**src/rtl/uart_rx_core.sv**
```systemverilog
// UART receive core: start-bit validation, LSB-first data capture,
// stop-bit check, one-cycle valid / framing-error pulses.
module uart_rx_core #(
    parameter int unsigned CLKS_PER_BIT = 434
) (
    input  logic       clk_i,
    input  logic       rst_n_i,
    input  logic       rx_i,
    input  logic       fall_i,
    output logic [7:0] data_o,
    output logic       valid_o,
    output logic       frame_err_o,
    output logic       busy_o
);

    localparam int unsigned CW = $clog2(CLKS_PER_BIT);
    localparam logic [CW-1:0] HALF_LAST = CW'(CLKS_PER_BIT / 2 - 1);
    localparam logic [CW-1:0] BIT_LAST  = CW'(CLKS_PER_BIT - 1);

    typedef enum logic [1:0] {
        IDLE,
        START,
        DATA,
        STOP
    } state_t;

    state_t        state;
    logic [CW-1:0] cnt;
    logic [2:0]    idx;
    logic [7:0]    shreg;

    always_ff @(posedge clk_i or negedge rst_n_i) begin
        if (!rst_n_i) begin
            state       <= IDLE;
            cnt         <= '0;
            idx         <= '0;
            shreg       <= '0;
            data_o      <= '0;
            valid_o     <= 1'b0;
            frame_err_o <= 1'b0;
        end else begin
            valid_o     <= 1'b0;
            frame_err_o <= 1'b0;
            unique case (state)
                IDLE: begin
                    if (fall_i) begin
                        state <= START;
                        cnt   <= '0;
                    end
                end
                // A high line at mid-start-bit means the edge was noise.
                START: begin
                    if (cnt == HALF_LAST) begin
                        cnt   <= '0;
                        idx   <= '0;
                        state <= rx_i ? IDLE : DATA;
                    end else begin
                        cnt <= cnt + 1'b1;
                    end
                end
                DATA: begin
                    if (cnt == BIT_LAST) begin
                        cnt   <= '0;
                        shreg <= {rx_i, shreg[7:1]};
                        idx   <= idx + 3'd1;
                        if (idx == 3'd7) begin
                            state <= STOP;
                        end
                    end else begin
                        cnt <= cnt + 1'b1;
                    end
                end
                // Leave at mid-stop-bit so a back-to-back start edge is seen.
                STOP: begin
                    if (cnt == BIT_LAST) begin
                        cnt   <= '0;
                        state <= IDLE;
                        if (rx_i) begin
                            data_o  <= shreg;
                            valid_o <= 1'b1;
                        end else begin
                            frame_err_o <= 1'b1;
                        end
                    end else begin
                        cnt <= cnt + 1'b1;
                    end
                end
                default: state <= IDLE;
            endcase
        end
    end

    assign busy_o = (state != IDLE);

endmodule

```
**config.mk**
```make
export PLATFORM = asap7
export DESIGN_NAME = uart_rx_core
export DESIGN_NICKNAME = d
export VERILOG_FILES = /design/src/rtl/uart_rx_core.sv
export SDC_FILE = /design/constraint.sdc
export NUM_CORES = 1
export LEC_CHECK = 0
export BUFFER_PORTS_ARGS = -buffer_cell BUFx2_ASAP7_75t_R
export CAP_MARGIN = 40
export CORE_MARGIN = 1
export CORE_UTILIZATION = 50
export CORNER = TC
export CTS_BUF_LIST = BUFx8_ASAP7_75t_R
export DETAILED_ROUTE_END_ITERATION = 10
export PLACE_DENSITY = 0.67
export REMOVE_ABC_BUFFERS = 1
export SLEW_MARGIN = 10
export SYNTH_ARGS = -nofsm -noshare
export SYNTH_HDL_FRONTEND = slang
export SYNTH_SLANG_ARGS = --single-unit
```
**constraint.sdc**
```tcl
# times in ps, capacitances in fF
create_clock -name clk_i -period 390 [get_ports clk_i]
set_input_delay 19.5 -clock clk_i [delete_from_list [all_inputs] [get_ports clk_i]]
set_output_delay 19.5 -clock clk_i [all_outputs]
set_load 2 [all_outputs]
```
# ---- Word-level counts from Yosys, hierarchy flattened
# Index checks and enable logic that the tools add are counted.
dict set report classes {
  add_sub_neg 2
  eq_ne 11
  muxes 20
  n_reduce_logical 8
}
# cell count
set ops {}
lappend ops {{$mux W9} 3}
lappend ops {{$pmux W9 S3} 1}
lappend ops {{$mux W2} 6}
lappend ops {{$ne A2 B2 Y1 const B} 5}
lappend ops {{$add A9 B1 Y9 const B} 1}
lappend ops {{$eq A9 B8 Y1 const B} 1}
lappend ops {{$eq A9 B9 Y1 const B} 1}
lappend ops {{$pmux W2 S4} 1}
lappend ops {{$mux W1} 6}
lappend ops {{$mux W3} 2}
lappend ops {{$pmux W3 S2} 1}
lappend ops {{$reduce_and A3 Y1} 2}
lappend ops {{$reduce_and A5 Y1} 1}
lappend ops {{$eq A2 B2 Y1 const B} 2}
lappend ops {{$reduce_bool A2 Y1} 2}
lappend ops {{$add A3 B1 Y3 const B} 1}
lappend ops {{$eq A3 B3 Y1 const B} 1}
lappend ops {{$eq A2 B1 Y1 const B} 1}
lappend ops {{$logic_not A2 Y1} 1}
lappend ops {{$reduce_and A2 Y1} 1}
lappend ops {{$reduce_or A2 Y1} 1}
dict set report totals {
  regBits 32
  inputBits 4
  output_inout_bits 11
}

# ---- Logic depth before layout (Yosys ltp)
# Gate-level depths: netlist (run 1).
dict set report logic_depth {
  ltp_word 4
  ltp_mapped 7
  mapped_depth_nobuf 5
}

# ---- Least setup slack after synthesis (run 1)
# No wires, ideal clock.
dict set report synth_timing {
  path_type {register -> register}
  startpoint {register cnt[1]}
  endpoint {register data_o[0]}
  setup_time_ps 28.6
  arrival_ps 269.4
  required_time_ps 361.4
  setup_slack_ps 92.0
  stages_incl_launch_ff 7
  path_buffers 1
  path_cell_list {DFFASRHQNx1 > NAND2x2 > OR5x1 > BUFx6f > OR5x1 > AND2x2 > AOI21x1}
}
dict set report synth_via {
  elab_chain_len 2
}
# item line_no
set synth_rtl {}
lappend synth_rtl {{start, declared} 28} ;# logic [CW-1:0] cnt;
lappend synth_rtl {{start signal, assigned} 58} ;# cnt <= cnt + 1'b1;
lappend synth_rtl {{start signal, assigned} 70} ;# cnt <= cnt + 1'b1;
lappend synth_rtl {{start signal, assigned} 85} ;# cnt <= cnt + 1'b1;
lappend synth_rtl {{$eq A9 B9 Y1} 75} ;# if (cnt == BIT_LAST) begin
lappend synth_rtl {{$reduce_and A3 Y1 (no line)} n/a}
lappend synth_rtl {{end signal, assigned} 79} ;# data_o <= shreg;
lappend synth_rtl {{end, declared} 10} ;# output logic [7:0] data_o,
# No other way between the ends.
# A chain may end at the register's enable or synchronous reset.

# ---- Final worst setup path (run 1)
dict set report layout_timing {
  startpoint {register cnt[1]}
  endpoint {register cnt[4]}
}
dict set report layout_via {
  elab_chain_len 3
  word_cells_on_any_way 6
}
# item line_no
set layout_rtl {}
lappend layout_rtl {{$add A9 B1 Y9 (tied with other cells)} {58, 70, 85}}
lappend layout_rtl {{$mux W9, on equally long branches} {53, 62, 75}}
lappend layout_rtl {{$pmux W9 S3 (*)} 44} ;# unique case (state)
# Every way passes the cells marked *; elsewhere a longest branch is shown, timed or not.

==> run metrics, run 1 <==
outcome complete, no violations; period utilization 0.821; Hold WC Path Type input pin to async pin; RD Place Congestion approximately 0.5; pre-CTS WS slightly above 70 ps; Antenna Cells 0; # nets final 210; slack of the critical path roughly 70 ps; unrepaired setup endpoints after global routing false; grt total ovfl 0; Clock Tree Buf Depth 2; VDD IR-drop max 0.00162 V; Final min period between 300 and 400 ps; boundary pin count 15; Area after DPL around 27 µm²; Slew Viols, Final 0; Finished Cell Area between 20 and 30 µm²; first-pass GRT wire length around 630 µm; kind of critical path flip-flop to flip-flop; Power Density around 5800 mW/mm²; Clk pin slew, worst setup/hold paths roughly 14 ps; drt initial violations 52; area share of the largest cell type after synthesis 0.512; depth of the CTS H-tree 2; first-pass detailed-route iteration total 3; share of layout cells above drive strength 1 0.304; leak pwr ~0.023 µW; sw frac 0.234; vias post-DR about 1,500; # resized after CTS 0; commonest non-fill, non-tap cells in the layout DFFASRHQNx1, TIEHIx1, AND2x2, INVx1; setup TNS 0 ps; clock skew between 1.5 and 2 ps; fillers ~250; Synth cell types 27; synthesized area per cell approximately 0.15 µm²; fmax around 3.1 GHz; WP data required 430 ps; pin count of the biggest net entering global routing 33; antenna viol nets, final 0; row count 25; final std cells w/o fill around 260; Core Region 46.3 µm²; final hold viol count 0; Initial Utilization 0.512; die height slightly below 9 µm; Comb power frac 0.033; setup bufs post-CTS 0; Global Route Usage Sum 0.0633; Psw about 39 µW; critical path capture point type flip-flop; crit-path max cell delay a little over 80 ps; Die Width about 8.9 µm; register area share after synthesis 0.512; worst-skew pair later-pin latency 46 ps; post-DP HPWL approximately 280 µm; Pint 127 µW; Arr. time, crit path ~360 ps; Mapped Cells ~160; Port Buffer Count 14; critical path peak fanout 9; max-cap check violation count 0; # DRC 0; Critical-path top delay cell DFFASRHQNx1; synth warn 1; CTS Buf Count 5; delay-heaviest family, CP simple AND/OR/NAND/NOR gates; Synth area leader DFFASRHQNx1; Slew HR 0.558; final core utilization 0.615; vias in the first global route between 1,000 and 1,500; final wirelength 367 µm; WL/cell roughly 1.4 µm; Worst Path Buf+Inv 0; Critical Path Start Type flip-flop; Clock power frac 0.578; Slew @ Worst Pin 142 ps; Seq cells post-synth 32; Sequential Power Share 0.389; Via-to-Cell Ratio between 5 and 6; Area Overhead vs Synth 20.1%; root buf cell BUFx8; placed insts ~250; final setup fails 0; CTS Sinks 32; TritonCTS clock tree built; CP Cell Sequence NAND2x2 > OR5x1 > OR2x2 > AO221x1 > OA211x2; Post-Synthesis Cell Area 23.7 µm²; DIE AREA around 80 µm²; Area contributors post-synth DFFASRHQNx1, AND2x2, AOI21x1
[final timing paths]
kind | startpoint | endpoint | slack, ps | cells past startpoint
min | rst_n_i | data_o[7]$_DFFE_PN0P_ | 9 | 2
max | cnt[1]$_DFFE_PN0P_ | cnt[4]$_DFFE_PN0P_ | 70 | 5
max reg2reg | cnt[1]$_DFFE_PN0P_ | cnt[4]$_DFFE_PN0P_ | 70 | 5
min in group clk_i | rx_i | valid_o$_DFF_PN0_ | 12 | 3
min reg2reg | shreg[0]$_DFFE_PN0P_ | data_o[0]$_DFFE_PN0P_ | 56 | 1
max in group asynchronous | rst_n_i | cnt[6]$_DFFE_PN0P_ | 348 | 2
[logic make-up after synthesis]
kind of cell | count (synthesis) | synth area share
AOI/OAI and AO/OA | 33 | 0.156
xor gates and xnor gates | 4 | 0.0271
buffers and inverters | 27 | 0.0640
DFF | 32 | 0.512
other | 1 | 0.00185
and+or+nand+nor | 60 | 0.240
[power groups by stage]
stage,Combinational (µW),Clock (µW),Sequential [µW]
2_1_floorplan,2.47,0,65.7
3_3_place_gp,4.90,0,65.7
3_5_place_dp,4.94,0,65.7
4_1_cts,5.29,96.6,64.3
5_1_grt,5.90,99.2,64.2
6_report,5.41,95.4,64.3
[registers in the layout, indices dropped and copies added (netlist names)]
name	cells
state	2
valid_o	1
shreg	8
cnt	9
frame_err_o	1
data_o	8
idx	3
[cell type report]
class	count	area (µm²)	area share
tap	50	1.46	0.0512
sequential	32	12.1	0.426
clock inverter	1	0.0729	0.00256
tie	32	1.40	0.0492
inverter	21	0.919	0.0323
clock buffer	7	1.22	0.0430
timing repair buffer	17	1.25	0.0440
multi-input combinational	97	10.0	0.352
[cells in the mapped netlist]
cell	count
AND2x2	22
AND3x1	7
AND4x1	1
AO21x1	4
AO221x1	1
AOI21x1	16
BUFx2	3
BUFx3	1
BUFx6f	2
DFFASRHQNx1	32
INVx1	21
NAND2x1	4
NAND2x2	1
NAND3x1	1
NOR2x1	3
NOR3x1	1
OA211x2	2
OA21x2	5
OAI21x1	5
OR2x2	3
OR3x1	6
OR4x1	7
OR4x2	1
OR5x1	3
TIEHIx1	1
XNOR2x2	3
XOR2x2	1
[per-layer routing]
metal	routed length [µm]	share of wire	GRT usage
M2	121	0.33	0.120
M3	210	0.57	0.144
M4	25	0.068	0.0211
M5	10	0.027	0.0199
M6	0	0	0
M7	0	0	0
[what timing repair did]
action	CTS	global route
endpoints found under the setup margin	0	0
hold buffers	2	0
hold endpoints to repair	25	0
[worst reg2reg max path: stages, from the launching register on]
cell and delay (ps):
DFFASRHQNx1 83, NAND2x2 15, OR5x1 73, OR2x2 39, AO221x1 52, OA211x2 52
[through the flow]
stage | hold slack (ps) | total power [µW]
after floorplan | -1.66 | 68.2
after global placement | 46.2 | 70.6
after detailed placement | 45.7 | 70.7
after CTS | 11.8 | 166
after global routing | 11.7 | 169
final | 9.10 | 165
Power figures use the tool's default switching activity.
==> run 2: changes to the inputs <==
Clock period 390 ps to 336 ps, I/O delays scaled along.
==> run metrics, run 2 (synthesis gave the netlist of run 1 again) <==
kind of critical path flip-flop to flip-flop; M3 routed WL 199 µm; Via-to-Cell Ratio around 5.8; period utilization 0.898; Comb power frac 0.032; critical path peak fanout 9; VDD IR-drop max roughly 0.0027 V; final core utilization 0.621; Initial Utilization 0.512; antenna viol nets, final 0; delay-heaviest family, CP simple AND/OR/NAND/NOR gates; setup bufs post-CTS 0; Final min period 302 ps; Clock power frac 0.578; WL/cell about 1.4 µm; max reg flops 9; Critical Path Start Type flip-flop; pin count of the biggest net entering global routing 33; depth of the CTS H-tree 2; first-pass GRT wire length roughly 630 µm; Power, Total roughly 190 µW; vias in the first global route about 1,500; Antenna Cells 0; fmax 3.31 GHz; DIE AREA 78.9 µm²; CTS Sinks 32; Pint between 100 and 150 µW; Hold WC Path Type input pin to async pin; final setup fails 0; Area Overhead vs Synth 21.2%; Power Density between 6000 and 7000 mW/mm²; crit-path max cell delay 73 ps; Psw 44.8 µW; vias post-DR 1,512; Port Buffer Count 14; Critical-path top delay cell OR5x1; Core Region around 46 µm²; boundary pin count 15; wire length on M4 between 20 and 30 µm; clock skew approximately 2 ps; grt total ovfl 0; share of layout cells above drive strength 1 0.314; Slew @ Worst Pin 138 ps; # DRC 0; biggest regs cnt (9), data_o (8), shreg (8); CTS Buf Count 5; Area after DPL around 27 µm²; first-pass detailed-route iteration total 2; worst hold slack between 8 and 9 ps; root buf cell BUFx8; Most flops, register cnt; drt initial violations between 40 and 50; Sequential Power Share 0.389; worst-skew pair later-pin latency 46 ps; commonest non-fill, non-tap cells in the layout DFFASRHQNx1, TIEHIx1, AND2x2, INVx1; RD Place Congestion slightly below 0.5; die height 8.89 µm; Slew HR 0.569; Global Route Usage Sum 0.0627; final hold viol count 0; # nets final between 200 and 250; sw frac 0.234; Clock Tree Buf Depth 2; setup TNS 0 ps; critical path capture point type flip-flop; post-DP HPWL between 200 and 300 µm; Arr. time, crit path about 340 ps; Worst Path Buf+Inv 0; Die Width 8.89 µm; final wirelength 368 µm; Clk pin slew, worst setup/hold paths ~14 ps; max-cap check violation count 0; leak pwr 0.0238 µW; unrepaired setup endpoints after global routing false; WP data required 377 ps; TritonCTS clock tree built; Slew Viols, Final 0; row count 25; outcome complete, no violations; Finished Cell Area 28.7 µm²; CP Cell Sequence NAND2x2 > OR5x1 > OR2x2 > AO221x1 > OA211x2; M2 WL 135 µm
[run 2: changes by cell type in the layout (fill, tap and decap cells not counted)]
cell | before | now
BUFx3 | 1 | 4
[run 2: what timing repair did]
item | 4_1_cts | 5_1_grt
gates resized for setup | 0 | 0
hold buffers | 2 | 0
hold endpoints to repair | 35 | 0
[run 2: power groups by stage]
stage          clock network [µW]  logic, µW  registers (µW)
2_1_floorplan                   0       2.86            76.3
3_3_place_gp                    0       5.72            76.3
3_5_place_dp                    0       5.73            76.3
4_1_cts                       113       6.13            74.6
5_1_grt                       116       6.75            74.5
6_report                      111       6.22            74.6
[run 2: cell type report]
cell class	instances	area [µm²]
clock inverters	1	0.0729
repair buffers	20	1.52
clock buffers	7	1.22
fillers	251	17.6
flip-flops and latches	32	12.1
tie cells	32	1.40
inverters	21	0.919
well taps	50	1.46
multi-input cells	97	10.0
[run 2: routing by layer]
layer / part of all wire / up-vias / global-route usage
M4: 0.068 / 12 / 0.0222
M6: 0 / 0 / 0
M5: 0.022 / 0 / 0.0183
M2: 0.37 / 844 / 0.130
M1: - / 593 / -
M7: 0 / - / 0
M3: 0.54 / 63 / 0.135
[run 2: final timing paths]
| check | slack (ps) | end | start | cells after the start |
|---|---|---|---|---|
| hold reg to reg | 60 | data_o[0]$_DFFE_PN0P_ | shreg[0]$_DFFE_PN0P_ | 1 |
| setup reg to reg | 34 | cnt[4]$_DFFE_PN0P_ | cnt[2]$_DFFE_PN0P_ | 5 |
| setup / recovery | 34 | cnt[4]$_DFFE_PN0P_ | cnt[2]$_DFFE_PN0P_ | 5 |
| max in group asynchronous | 299 | shreg[1]$_DFFE_PN0P_ | rst_n_i | 2 |
| min in group clk_i | 11 | valid_o$_DFF_PN0_ | rx_i | 3 |
| hold / removal | 9 | idx[1]$_DFFE_PN0P_ | rst_n_i | 2 |
[run 2: through the flow]
step,worst slack [ps],instances
6_report,34.3,260
2_1_floorplan,35.6,182
5_1_grt,23.7,260
3_5_place_dp,34.1,250
3_3_place_gp,39.0,250
4_1_cts,34.9,260
[run 2: worst reg2reg max path, delay by kind of cell (launching register included)]
family	cells	stage delay, ps
AO/OA/AOI/OAI	2	103
AND/OR/NAND/NOR	3	125
flip-flops	1	68
==> run 3: changes to the inputs <==
Settings changed: REMOVE_ABC_BUFFERS 1 to default.
==> run metrics, run 3 (synthesis gave the netlist of run 1 again) <==
outcome complete, no violations; grt M3 use 0.147; die height 8.89 µm; unrepaired setup endpoints after global routing false; critical path capture point type flip-flop; Finished Cell Area about 29 µm²; WP data required around 360 ps; Area after DPL about 27 µm²; Critical Path Start Type flip-flop; WL/cell around 1.5 µm; final setup fails 0; Clock Tree Buf Depth 2; depth of the CTS H-tree 2; post-DP HPWL a little under 300 µm; GR Util M4 0.0264; Clk pin slew, worst setup/hold paths around 14 ps; Core Region 46.3 µm²; register area roughly 12 µm²; # nets final about 210; period utilization 0.911; Antenna Cells 0; row count 25; worst-skew pair later-pin latency roughly 47 ps; max-cap check violation count 0; vias post-DR around 1,500; Initial Utilization 0.512; vias in the first global route approximately 1,500; fmax between 3 and 4 GHz; Area Overhead vs Synth 20.5%; biggest regs cnt (9), data_o (8), shreg (8); Power, Total between 150 and 200 µW; gr busiest metal M3; Via-to-Cell Ratio approximately 6; Slew @ Worst Pin roughly 140 ps; max reg flops 9; Arr. time, crit path around 330 ps; grt total ovfl 0; drt initial violations 43; final core utilization 0.617; Hold WC Path Type input pin to async pin; critical path peak fanout 8; M2 Resource Use GR 0.143; area of the multi-input gates between 10 and 15 µm²; boundary pin count 15; share of layout cells above drive strength 1 0.313; root buf cell BUFx8; pin count of the biggest net entering global routing 33; VDD IR-drop max 0.00146 V; TritonCTS clock tree built; final hold viol count 0; Final min period between 300 and 400 ps; leak pwr about 0.024 µW; setup TNS 0 ps; antenna viol nets, final 0; DIE AREA ~79 µm²; RD Place Congestion between 0.5 and 0.6; first-pass detailed-route iteration total 3; Slew HR 0.558; first-pass GRT wire length between 600 and 700 µm; Die Width between 8 and 9 µm; final wirelength ~400 µm; Port Buffer Count 14; clock skew about 2.3 ps; CTS Buf Count 5; fillers between 200 and 300; # DRC 0; Most flops, register cnt; Slew Viols, Final 0; commonest non-fill, non-tap cells in the layout DFFASRHQNx1, TIEHIx1, INVx1, AND2x2; Global Route Usage Sum 0.0706; worst hold slack between 9 and 10 ps; Power Density slightly above 6000 mW/mm²; # resized after CTS 0; kind of critical path flip-flop to flip-flop; CTS Sinks 32
run 3: cell count changes in the layout (fill, tap and decap cells not counted), sizes merged:
| cell | delta |
|---|---|
| INV | +2 |
| BUF | -1 |
run 3: area by class of cell:
class / instances / area share
repair buffers: 21 / 0.0561
clock inverters: 3 / 0.00612
well taps: 50 / 0.0510
clock buffers: 5 / 0.0306
flip-flops and latches: 32 / 0.424
tie cells: 32 / 0.0490
inverters: 21 / 0.0321
multi-input cells: 97 / 0.351
run 3: metal layers:
| layer | part of all wire | wire length, µm | up-vias |
|---|---|---|---|
| M7 | 0 | 0 | - |
| M6 | 0 | 0 | 0 |
| M5 | 0.033 | 13 | 0 |
| M4 | 0.068 | 27 | 15 |
| M3 | 0.52 | 209 | 50 |
| M2 | 0.38 | 150 | 865 |
| M1 | - | - | 595 |
run 3: final timing paths:
path | startpoint | endpoint | slack (ps) | depth (start not counted)
setup / recovery | cnt[2]$_DFFE_PN0P_ | data_o[1]$_DFFE_PN0P_ | 30 | 5
hold reg to reg | shreg[0]$_DFFE_PN0P_ | data_o[0]$_DFFE_PN0P_ | 56 | 1
hold / removal | rst_n_i | cnt[8]$_DFFE_PN0P_ | 9 | 2
max in group asynchronous | rst_n_i | shreg[2]$_DFFE_PN0P_ | 298 | 2
setup reg to reg | cnt[2]$_DFFE_PN0P_ | data_o[1]$_DFFE_PN0P_ | 30 | 5
min in group clk_i | rx_i | valid_o$_DFF_PN0_ | 11 | 3
run 3: report_power, final:
| part | switching [µW] | internal, µW | total [µW] |
|---|---|---|---|
| Combinational | 5.44 | 0.829 | 6.29 |
| Sequential | 0 | 74.6 | 74.6 |
| Clock | 40.6 | 53.0 | 93.6 |
| Total | 46.1 | 128 | 174 |
run 3: timing repair:
item,in CTS,in global routing
setup endpoints to repair,0,0
setup buffers,0,0
hold buffers,2,0
endpoints found under the hold margin,35,0
run 3: critical path: stages, from the launching register on:
cell and delay (ps):
DFFASRHQNx1 80, NAND2x2 14, OR5x1 67, OR5x1 76, AND2x2 34, AOI21x1 12
run 3: per-stage QoR:
step | worst slack (ps) | instances
floorplan | 38.0 | 188
global placement | 31.0 | 251
detailed placement | 27.3 | 251
CTS | 28.9 | 261
global route | 18.3 | 261
finish | 29.7 | 261
